<file path="src/rtl/fosfor_present_ctrl.sv">
// Host-side bus controller for the PRESENT datapath: assembles input bytes from
// nibble writes, steers block/key byte loads and sequences the encrypt/decrypt
// round schedule. Status_b = {Ptr, Err, Dec, Done, Busy}.
module fosfor_present_ctrl #(
  parameter int NROUNDS    = 31,
  parameter int NKEYBYTES  = 10,
  parameter int NDATABYTES = 8
) (
  input  logic       Clk_ik,
  input  logic       Reset_irn,
  input  logic [1:0] Addr_ib,
  input  logic [3:0] Data_ib,
  output logic [7:0] Data_ob,
  input  logic [7:0] DpOutData_ib,
  output logic [7:0] DpInData_ob,
  output logic [3:0] DpPtr_ob,
  output logic       DpWrData_o,
  output logic       DpWrKey_o,
  output logic       DpKeyStep_o,
  output logic       DpRound_o,
  output logic       DpFinal_o,
  output logic       DpDecrypt_o,
  output logic [4:0] DpRoundCnt_ob,
  output logic       Busy_o
);

  localparam logic [3:0] CMD_START_ENC = 4'h1;
  localparam logic [3:0] CMD_START_DEC = 4'h2;
  localparam logic [3:0] CMD_WR_DATA   = 4'h3;
  localparam logic [3:0] CMD_WR_KEY    = 4'h4;
  localparam logic [3:0] CMD_RD_NEXT   = 4'h5;
  localparam logic [3:0] CMD_PTR_CLR   = 4'h6;
  localparam logic [3:0] CMD_CLR_ERR   = 4'h7;
  localparam logic [3:0] CMD_ABORT     = 4'h8;

  typedef enum logic [2:0] {
    S_IDLE, S_KEYFWD, S_RUN, S_FINAL, S_DONE
  } state_t;

  state_t     state;
  logic [4:0] cnt;
  logic [3:0] ptr;
  logic [7:0] input_data;
  logic       dec;
  logic       err;
  logic       wr_data;
  logic       wr_key;
  logic       key_step;
  logic       round;
  logic       final_rk;
  logic       decrypt;

  logic       busy;
  logic       is_cmd;
  logic [3:0] ptr_base;
  logic [7:0] status;

  // Pointer increment modulo a byte count.
  function automatic logic [3:0] inc_mod(input logic [3:0] p, input int m);
    return 4'((int'(p) + 1) % m);
  endfunction

  assign busy   = (state == S_KEYFWD) || (state == S_RUN) || (state == S_FINAL);
  assign is_cmd = (Addr_ib == 2'b01);
  assign status = {ptr, err, dec, (state == S_DONE), busy};

  // Pointer after applying the post-increment owed by last cycle's write strobe.
  always_comb begin
    ptr_base = ptr;
    if (wr_data)
      ptr_base = inc_mod(ptr, NDATABYTES);
    else if (wr_key)
      ptr_base = inc_mod(ptr, NKEYBYTES);
  end

  // Control FSM, bus decode and all registered datapath controls.
  always_ff @(posedge Clk_ik or negedge Reset_irn) begin
    if (!Reset_irn) begin
      state      <= S_IDLE;
      cnt        <= '0;
      ptr        <= '0;
      input_data <= '0;
      dec        <= 1'b0;
      err        <= 1'b0;
      wr_data    <= 1'b0;
      wr_key     <= 1'b0;
      key_step   <= 1'b0;
      round      <= 1'b0;
      final_rk   <= 1'b0;
      decrypt    <= 1'b0;
    end else begin
      wr_data  <= 1'b0;
      wr_key   <= 1'b0;
      key_step <= 1'b0;
      round    <= 1'b0;
      final_rk <= 1'b0;
      ptr      <= ptr_base;

      if (Addr_ib == 2'b10) input_data[3:0] <= Data_ib;
      if (Addr_ib == 2'b11) input_data[7:4] <= Data_ib;

      // Round schedule sequencing.
      case (state)
        S_KEYFWD: begin
          if (cnt == 5'(NROUNDS)) begin
            state    <= S_FINAL;
            final_rk <= 1'b1;
          end else begin
            cnt      <= cnt + 5'd1;
            key_step <= 1'b1;
          end
        end
        S_RUN: begin
          if (dec) begin
            if (cnt == 5'd1) begin
              state   <= S_DONE;
              decrypt <= 1'b0;
            end else begin
              cnt   <= cnt - 5'd1;
              round <= 1'b1;
            end
          end else if (cnt == 5'(NROUNDS)) begin
            state    <= S_FINAL;
            final_rk <= 1'b1;
          end else begin
            cnt   <= cnt + 5'd1;
            round <= 1'b1;
          end
        end
        S_FINAL: begin
          if (dec) begin
            // Decrypt whitening comes first, then the inverse rounds.
            state <= S_RUN;
            cnt   <= 5'(NROUNDS);
            round <= 1'b1;
          end else begin
            state <= S_DONE;
          end
        end
        default: ;
      endcase

      // Host commands; while busy only ABORT and CLR_ERR are honoured.
      if (is_cmd) begin
        if (busy) begin
          case (Data_ib)
            CMD_START_ENC, CMD_START_DEC, CMD_WR_DATA,
            CMD_WR_KEY, CMD_RD_NEXT, CMD_PTR_CLR: err <= 1'b1;
            CMD_CLR_ERR: err <= 1'b0;
            CMD_ABORT: begin
              state    <= S_IDLE;
              cnt      <= '0;
              key_step <= 1'b0;
              round    <= 1'b0;
              final_rk <= 1'b0;
              decrypt  <= 1'b0;
            end
            default: ;
          endcase
        end else begin
          case (Data_ib)
            CMD_START_ENC: begin
              state   <= S_RUN;
              cnt     <= 5'd1;
              round   <= 1'b1;
              dec     <= 1'b0;
              decrypt <= 1'b0;
            end
            CMD_START_DEC: begin
              state    <= S_KEYFWD;
              cnt      <= 5'd1;
              key_step <= 1'b1;
              dec      <= 1'b1;
              decrypt  <= 1'b1;
            end
            CMD_WR_DATA: begin
              wr_data <= 1'b1;
              state   <= S_IDLE;
            end
            CMD_WR_KEY: begin
              wr_key <= 1'b1;
              state  <= S_IDLE;
            end
            CMD_RD_NEXT: ptr <= inc_mod(ptr_base, NDATABYTES);
            CMD_PTR_CLR: ptr <= '0;
            CMD_CLR_ERR: err <= 1'b0;
            default: ;
          endcase
        end
      end
    end
  end

  assign Data_ob       = Addr_ib[1] ? DpOutData_ib : status;
  assign DpInData_ob   = input_data;
  assign DpPtr_ob      = ptr;
  assign DpWrData_o    = wr_data;
  assign DpWrKey_o     = wr_key;
  assign DpKeyStep_o   = key_step;
  assign DpRound_o     = round;
  assign DpFinal_o     = final_rk;
  assign DpDecrypt_o   = decrypt;
  assign DpRoundCnt_ob = cnt;
  assign Busy_o        = busy;

endmodule

</file>
<file path="config.mk">
export PLATFORM = asap7
export DESIGN_NAME = fosfor_present_ctrl
export DESIGN_NICKNAME = d
export VERILOG_FILES = /design/src/rtl/fosfor_present_ctrl.sv
export SDC_FILE = /design/constraint.sdc
export NUM_CORES = 1
export LEC_CHECK = 0
export ABC_CLOCK_PERIOD_IN_PS = 210
export BUFFER_PORTS_ARGS = -buffer_cell BUFx2_ASAP7_75t_R
export CORE_MARGIN = 1
export CORE_UTILIZATION = 57
export CORNER = BC
export DETAILED_ROUTE_END_ITERATION = 16
export PLACE_DENSITY_LB_ADDON = 0.15
export SETUP_SLACK_MARGIN = 2.0
export SLEW_MARGIN = 10
export SYNTH_ARGS = -nofsm -noshare
export SYNTH_HDL_FRONTEND = slang
export SYNTH_SLANG_ARGS = --single-unit
</file>
<file path="constraint.sdc">
# times in ps, capacitances in fF
create_clock -name Clk_ik -period 210 [get_ports Clk_ik]
set_input_delay 42 -clock Clk_ik [delete_from_list [all_inputs] [get_ports Clk_ik]]
set_output_delay 42 -clock Clk_ik [all_outputs]
set_load 5 [all_outputs]
</file>
After elaboration in Yosys (flattened, before gate mapping)
Cells that the tools add are included.
{"block": "word_totals", "register_bits": 28, "in_bits": 16}
{"block": "op_classes", "n_addsub": 4, "n_eq_ne": 17, "n_bitwise": 3, "n_div": 1, "n_reduce_logical": 12, "muxes": 61}
{"operator": "5-bit 2-to-1 mux", "n": 8}
{"operator": "32-bit by 5-bit remainder unit with 32-bit output, second input constant", "n": 1}
{"operator": "1-bit 2-to-1 mux", "n": 32}
{"operator": "3-bit 2-to-1 mux", "n": 7}
{"operator": "3-bit case mux with 3 select lines", "n": 2}
{"operator": "4-bit by 3-bit equality test with 1-bit output, second input constant", "n": 4}
{"operator": "4-bit 2-to-1 mux", "n": 4}
{"operator": "5-bit case mux with 3 select lines", "n": 1}
{"operator": "1-bit case mux with 2 select lines", "n": 5}
{"operator": "4-bit by 2-bit equality test with 1-bit output, second input constant", "n": 2}
{"operator": "8-bit 2-to-1 mux", "n": 1}
{"operator": "4-bit case mux with 2 select lines", "n": 1}
{"operator": "3-bit by 2-bit equality test with 1-bit output, second input constant", "n": 2}
{"operator": "3-bit AND reduction", "n": 2}
{"operator": "2-bit nonzero test", "n": 3}
{"operator": "3-bit OR reduction", "n": 2}
{"operator": "6-bit OR reduction", "n": 1}
{"operator": "4-bit by 1-bit adder with 5-bit output, second input constant", "n": 1}
{"operator": "5-bit by 1-bit adder with 5-bit output, second input constant", "n": 1}
{"operator": "5-bit by 1-bit equality test with 1-bit output, second input constant", "n": 1}
{"operator": "5-bit equality test, second input constant", "n": 1}
{"operator": "5-bit by 1-bit subtractor with 5-bit output, second input constant", "n": 1}
{"operator": "2-bit equality test, second input constant", "n": 2}
{"operator": "4-bit by 1-bit equality test with 1-bit output, second input constant", "n": 1}
{"operator": "other kinds (9)", "n": 12}

Depth between registers and ports, before layout
Gate-level depths: netlist (run 1).
{"block": "logic_depth", "depth_word": 10, "depth_mapped": 8, "ltp_nobuf": 6}

Worst setup path after synthesis (run 1)
OpenSTA, ideal clock, no wires.
{"block": "synth_timing", "kind": "register -> register", "from": "register state[0]", "to": "register state[0]", "required_time_ps": 194.7, "period_less_slack_ps": 189.6, "stages_incl_launch_ff": 9, "t_arrival_ps": 174.3, "n_path_buf": 2, "path_slack_ps": 20.4, "cell_sequence": "DFFASRHQNx1 -> BUFx6f -> AND2x4 -> OR2x6 -> BUFx12f -> INVx8 -> OR3x2 -> AO32x1 -> AOI22x1"}
{"block": "synth_via", "word_cells_on_any_way": 13, "cone_classes": "eq/ne: 3; mux: 8; reduce/logical: 2"}
{"element": "start: declaration", "line": "40", "text": "state_t state;"}
{"element": "start signal: assignment", "line": "79", "text": "state <= S_IDLE;"}
{"element": "start signal: assignment", "line": "106", "text": "state <= S_FINAL;"}
{"element": "start signal: assignment", "line": "116", "text": "state <= S_DONE;"}
{"element": "3-bit by 1-bit equality test with 1-bit output or 3-bit by 2-bit equality test with 1-bit output (tied branches)", "line": "63", "text": "assign busy = (state == S_KEYFWD) || (state == S_RUN) || (state == S_FINAL);"}
{"element": "1-bit logical OR", "line": "63"}
{"element": "1-bit logical OR (*)", "line": "63"}
{"element": "named net Busy_o", "line": "24", "text": "output logic Busy_o"}
{"element": "3-bit 2-to-1 mux (*)", "line": "145", "text": "if (busy) begin"}
{"element": "3-bit 2-to-1 mux (*)", "line": "144", "text": "if (is_cmd) begin"}
The timed path passes the listed nets; every way through them passes the cells marked *.
A chain may end at the register's enable or synchronous reset.

Worst setup path after layout (run 1)
{"block": "layout_timing", "from": "register state[0]", "to": "output port Data_ob[0]"}
{"block": "layout_via", "elab_chain_cells": 4, "word_cells_on_any_way": 6, "cone_classes": "eq/ne: 3; mux: 1; reduce/logical: 2"}
{"element": "3-bit by 1-bit equality test with 1-bit output or 3-bit by 2-bit equality test with 1-bit output (tied branches)", "line": "63"}
{"element": "1-bit logical OR", "line": "63"}
{"element": "1-bit logical OR (*)", "line": "63"}
{"element": "8-bit 2-to-1 mux (*)", "line": "194", "text": "assign Data_ob = Addr_ib[1] ? DpOutData_ib : status;"}
{"element": "end: declaration", "line": "13", "text": "output logic [7:0] Data_ob,"}
Every way passes the cells marked *; elsewhere a longest branch is shown, timed or not.

==> flow_summary_export.csv, run 1 <==
group,metric,value,unit
grt,grt_overflow,0,
drt,drc,0,
floorplan,die_height,9.66,microns
synth,yosys_warnings,1,
cts,hold_buffers,0,
sta,fin_skew,3.73,ps
grt,track_usage,9.40,%
synth,synth-compound-area-share,24.7,%
cts,clkTransAtPathRegs,34,ps
synth,synth_xor_area_share,2.88,%
sta,setup_viol,0,
power_and_ir_drop,p_per_area,31500,nW/um^2
cts,numCtsBuffers,3,
synth,async_reset_ff_share,100,%
power_and_ir_drop,ir_drop,7630,uV
placed_design,hpwlAfterDp,556,microns
floorplan,initial_core_util,58.1,%
synth,synth_top_area_cell,"DFFASRHQNx1",
synth,synth_adder_area_share,0,%
cts,cts.sinks,28,
critical_path,worst_setup_path_start_kind,"flip-flop",
synth,synth_comb_area_leader,"simple AND/OR/NAND/NOR gates",
drt,dr.pass1.iters,4,
sta,slew_violations,0,
power_and_ir_drop,p_leak,22.8,nW
run_status,status,"completed",
critical_path,cp_max_fo,3,
floorplan,rows,28,
sta,fmax,4.81,GHz
synth,synth_common_cells,"DFFASRHQNx1, AO21x1, INVx1",
power_and_ir_drop,internal_power,0.678,mW
synth,ys.flop_type,"DFFASRHQNx1",
finish,fill_cells,320,
sta,worst_pin_slew,91.6,ps
finish,utilization,69.5,%
cts,clock_path_buffers,2,
synth,synthTopCellsByArea,"DFFASRHQNx1, AO21x1, OA21x2",
job,max_cap_violations,0,
floorplan,die_x,9.66,microns
synth,yosys.area_share.simple,30.2,%
floorplan,core_area,57.6,sq um
drt,wl,703,microns
synth,netlist_area,33.5,sq um
grt,grt_pass1_vias,2464,
cts,cts_root_buf,"BUFx2",
placed_design,place_congestion,0.590,
synth,synthDominantCellAreaShare,31.7,%
floorplan,dieArea,93.3,sq um
cts,clkLatencyLatePin,38,ps
synth,ys_ff_latch,28,
drt,drtIter0Drc,125,
critical_path,critPathKind,"flip-flop to output pin",
critical_path,cp_data_required_time,168,ps
sta,fin_crit,208,ps
drt,via_count,2844,
synth,ys_types,41,
critical_path,critPathArrivalTime,166,ps
placed_design,io_buffers,47,
floorplan,pin_count,48,
drt,avgViaCountPerCell,7.04,
power_and_ir_drop,p_sw_share,46.2,%
grt,grt_first_pass_wirelength,1.13,mm
synth,synth.most_common_cell,"DFFASRHQNx1",
placed_design,place_area,39.1,sq um
finish,antenna_cells,0,
power_and_ir_drop,p_clk_share,6.2,%
sta,max_slew_margin,71.4,%
drt,wl_per_cell,1.74,microns
cts,cts_tree,"done",
sta,finalCritPeriodShare,99.1,%
power_and_ir_drop,switchingPower,0.582,mW
sta,rsz0062_at_grt,"yes",
synth,avgSynthCellArea,0.125,sq um
finish,drive_above_1_share,40.8,%
sta,finalHoldViolations,0,
synth,synthCells,268,
power_and_ir_drop,comb_power_share,70.7,%
critical_path,cp-end-kind,"output pin",
finish,syn_to_final_growth,19.5,%
finish,final_nets,366,
cts,cts_max_level,1,
synth,ys_seq_area_share,31.7,%
power_and_ir_drop,power.share.sequential,23.1,%
worst_hold_path,hold_path.class,"primary input to asynchronous set/reset pin",
grt,grt_max_degree,29,
finish,design_area,40.0,sq um
drt,antenna_left,0,
[layout make-up]
class | instances | area, sq um | area share [%]
timing repair buffer | 69 | 5.37 | 13.4
tap | 56 | 1.63 | 4.08
tie | 28 | 1.22 | 3.06
sequential | 28 | 10.6 | 26.5
inverter | 32 | 1.60 | 4.01
multi-input combinational | 188 | 19.3 | 48.3
clock buffer | 3 | 0.219 | 0.547
[what timing repair did]
| action | in CTS | in global routing |
|---|---|---|
| endpoints found under the hold margin | 0 | 0 |
| setup endpoints to repair | 2 | 2 |
| gates resized for setup | 2 | 0 |
| setup buffers | 4 | 3 |
| pin swaps | 2 | 1 |
[flip-flops by register name, indices dropped and copies added (netlist names)]
signal         cells
DpWrKey_o          1
DpDecrypt_o        1
state              3
DpInData_ob        8
DpFinal_o          1
DpRound_o          1
DpWrData_o         1
DpRoundCnt_ob      5
err                1
DpKeyStep_o        1
dec                1
DpPtr_ob           4
[per-layer routing]
metal | share of wire [%] | routed length, microns | global-route usage [%] | vias to the layer above
M1 | - | - | - | 1059
M2 | 37 | 262 | 24.1 | 1526
M3 | 45 | 317 | 17.2 | 241
M4 | 15 | 108 | 2.86 | 18
M5 | 2.0 | 14 | 1.80 | 0
M6 | 0 | 0 | 0 | 0
M7 | 0 | 0 | 0 | -
[layout by cell type, fill, tap and decap left out, types with 2 or more instances in the layout]
master       instances
XNOR2x2              4
AOI21x1              6
OA21x2              19
OR3x1                9
INVx2                5
XOR2x2               2
OAI21x1              4
INVx1               25
NOR2x1              13
BUFx2               49
AND3x1              19
OR4x1                6
OR2x2                4
TIEHIx1             28
AOI211x1             2
DFFASRHQNx1         28
BUFx3               23
AO32x1               2
OA211x2              9
AND2x2              16
AO221x1              4
AO21x1              26
AND4x1              10
NAND2x1             20
AND5x1               2
[cells by family after synthesis]
| kind of cell | count (synthesis) |
|---|---|
| AOI/OAI and AO/OA | 76 |
| other | 1 |
| buffers and inverters | 51 |
| and+or+nand+nor | 106 |
| xor gates and xnor gates | 6 |
| DFF | 28 |
[worst max-delay path: stages (launching register included)]
cell and delay [ps]:
DFFASRHQNx1 52, AND2x4 19, OR2x6 21, INVx8 6
AO21x1 13, BUFx3 16
[path summary, 6_finish.rpt]
path | from | to | slack [ps] | cells past startpoint
worst max-delay path | state[0] | Data_ob[0] | 2 | 5
worst min-delay path | Reset_irn | DpPtr_ob[1] | 13 | 1
worst max register to register | state[2] | state[0] | 19 | 7
worst min register to register | err | err | 41 | 1
max in group asynchronous | Reset_irn | err | 177 | 1
min in group Clk_ik | Data_ib[3] | DpInData_ob[3] | 23 | 2
[through the flow]
step	setup slack [ps]	hold slack (ps)	TNS, ps	total power, mW	cells
floorplan	20.4	25.1	0	1.04	295
finish	1.99	13.2	0	1.26	404
global route	-1.01	15.1	-1.01	1.30	404
global placement	18.1	39.5	0	1.14	394
CTS	2.02	14.5	0	1.24	401
detailed placement	14.7	40.9	0	1.14	394
[power by group through the flow]
stage | Sequential, mW | Clock [mW] | Combinational, mW
2_1_floorplan | 0.278 | 0 | 0.760
3_3_place_gp | 0.300 | 0 | 0.838
3_5_place_dp | 0.301 | 0 | 0.843
4_1_cts | 0.294 | 0.0772 | 0.873
5_1_grt | 0.294 | 0.0815 | 0.921
6_report | 0.291 | 0.0785 | 0.891
No activity file was read; power rests on OpenSTA's default activity.
==> run 2, diff against run 1 <==
MAX_ROUTING_LAYER = M5   (was unset)
==> flow_summary_export.csv, run 2 (same netlist as run 1, synthesis figures left out) <==
group,metric,value,unit
sta,finalHoldViolations,0,
floorplan,dieArea,93.3,sq um
cts,cts_root_buf,"BUFx2",
sta,fin_skew,3.77,ps
finish,syn_to_final_growth,19.5,%
drt,wl,710,microns
cts,cts.sinks,28,
cts,clock_path_buffers,2,
grt,grt_pass1_vias,2415,
drt,avgViaCountPerCell,6.84,
cts,clkTransAtPathRegs,33,ps
sta,max_slew_margin,70.7,%
power_and_ir_drop,p_leak,22.8,nW
cts,cts_tree,"done",
finish,antenna_cells,0,
critical_path,crit_slowest_cell,"DFFASRHQNx1",
cts,numCtsBuffers,3,
critical_path,critPathArrivalTime,168,ps
grt,grt_overflow,0,
placed_design,place_congestion,0.599,
drt,drtIter0Drc,113,
critical_path,cp_data_required_time,168,ps
floorplan,initial_core_util,58.1,%
run_status,violations,"negative setup slack",
sta,slew_violations,0,
job,max_cap_violations,0,
finish,utilization,69.5,%
critical_path,crit_path_cell_trace,"AND2x4 > OR2x6 > INVx8 > AO21x1 > BUFx3",
grt,grt_max_degree,29,
cts,clkLatencyLatePin,38,ps
grt,track_usage,12.4,%
sta,finalCritPeriodShare,100,%
drt,dr.pass1.iters,4,
drt,wl_per_cell,1.76,microns
power_and_ir_drop,ir_drop,5950,uV
floorplan,core_area,57.6,sq um
sta,setup_viol,1,
placed_design,io_buffers,47,
power_and_ir_drop,p_per_area,31600,nW/um^2
critical_path,worst_setup_path_start_kind,"flip-flop",
sta,tns,-0.285,ps
finish,layout_commonest_cell,"BUFx2",
critical_path,cp-end-kind,"output pin",
finish,final_nets,366,
sta,rsz0062_at_grt,"yes",
critical_path,critPathKind,"flip-flop to output pin",
finish,largest_reg_flops,8,
sta,fmax,4.76,GHz
cts,cts_max_level,1,
drt,antenna_left,0,
sta,layout_setup_ws,-0.285,ps
run_status,status,"finished, violations left",
critical_path,slowest_delay,53,ps
floorplan,die_height,9.66,microns
floorplan,pin_count,48,
worst_hold_path,hold_path.class,"primary input to asynchronous set/reset pin",
sta,worst_pin_slew,93.8,ps
drt,drc,0,
floorplan,die_x,9.66,microns
finish,layout_common_cells,"BUFx2, DFFASRHQNx1, TIEHIx1",
floorplan,rows,28,
grt,grt_first_pass_wirelength,1.13,mm
sta,fin_crit,210,ps
finish,drive_above_1_share,40.8,%
drt,via_count,2765,
placed_design,hpwlAfterDp,561,microns
critical_path,cp_max_fo,3,
## run 2: cell counts in the layout (fill, tap and decap cells not counted)
Identical to the previous run, type by type.
## run 2: per-stage QoR
step | worst slack, ps | area (sq um) | std cells | hold slack [ps] | power, mW
2_1_floorplan | 20.4 | 34.6 | 295 | 25.1 | 1.04
3_3_place_gp | 18.0 | 39.1 | 394 | 39.6 | 1.14
3_5_place_dp | 16.7 | 39.1 | 394 | 40.3 | 1.15
4_1_cts | 1.50 | 39.7 | 401 | 13.5 | 1.25
5_1_grt | -3.43 | 40.0 | 404 | 12.3 | 1.30
6_report | -0.285 | 40.0 | 404 | 10.1 | 1.26
## run 2: final cells by class
| type | instances | area, sq um |
|---|---|---|
| sequential | 28 | 10.6 |
| multi-input combinational | 188 | 19.3 |
| inverter | 32 | 1.60 |
| timing repair buffer | 69 | 5.37 |
| clock buffer | 3 | 0.219 |
| fill | 339 | 17.6 |
| tap | 56 | 1.63 |
| tie | 28 | 1.22 |
## run 2: worst paths after layout
check	start	end	slack [ps]	cells after the start
worst max-delay path	state[0]	Data_ob[0]	-0.3	5
worst min-delay path	Reset_irn	DpPtr_ob[2]	10	1
worst max register to register	state[0]	DpRoundCnt_ob[3]	6	7
worst min register to register	err	err	41	1
max in group asynchronous	Reset_irn	DpInData_ob[5]	176	1
min in group Clk_ik	Data_ib[3]	DpInData_ob[3]	22	2
## run 2: routing by layer
metal / part of all wire [%] / vias to the layer above / wire (microns) / track usage, %
M7: 0 / - / 0 / -
M6: 0 / 0 / 0 / -
M5: 2.3 / 0 / 16 / 1.94
M4: 14 / 20 / 100 / 2.00
M3: 45 / 215 / 319 / 17.1
M2: 39 / 1470 / 274 / 25.8
M1: - / 1060 / - / -
## run 2: critical path: cells and delay by family (launching register included)
family | cells | cell delay [ps]
flops | 1 | 53
simple gates | 2 | 40
buf+inv | 2 | 22
compound gates | 1 | 13
## run 2: power breakdown
part,leakage (nW),internal [mW],switching (mW)
logic,19.5,0.415,0.480
clock network,0.130,0.0197,0.0575
registers,3.17,0.245,0.0456
total,22.8,0.680,0.583
## run 2: repair_timing
action,CTS,global route
setup buffers,4,3
setup endpoints to repair,2,2
hold buffers,0,0
pin swaps,2,1
gates resized for setup,2,0
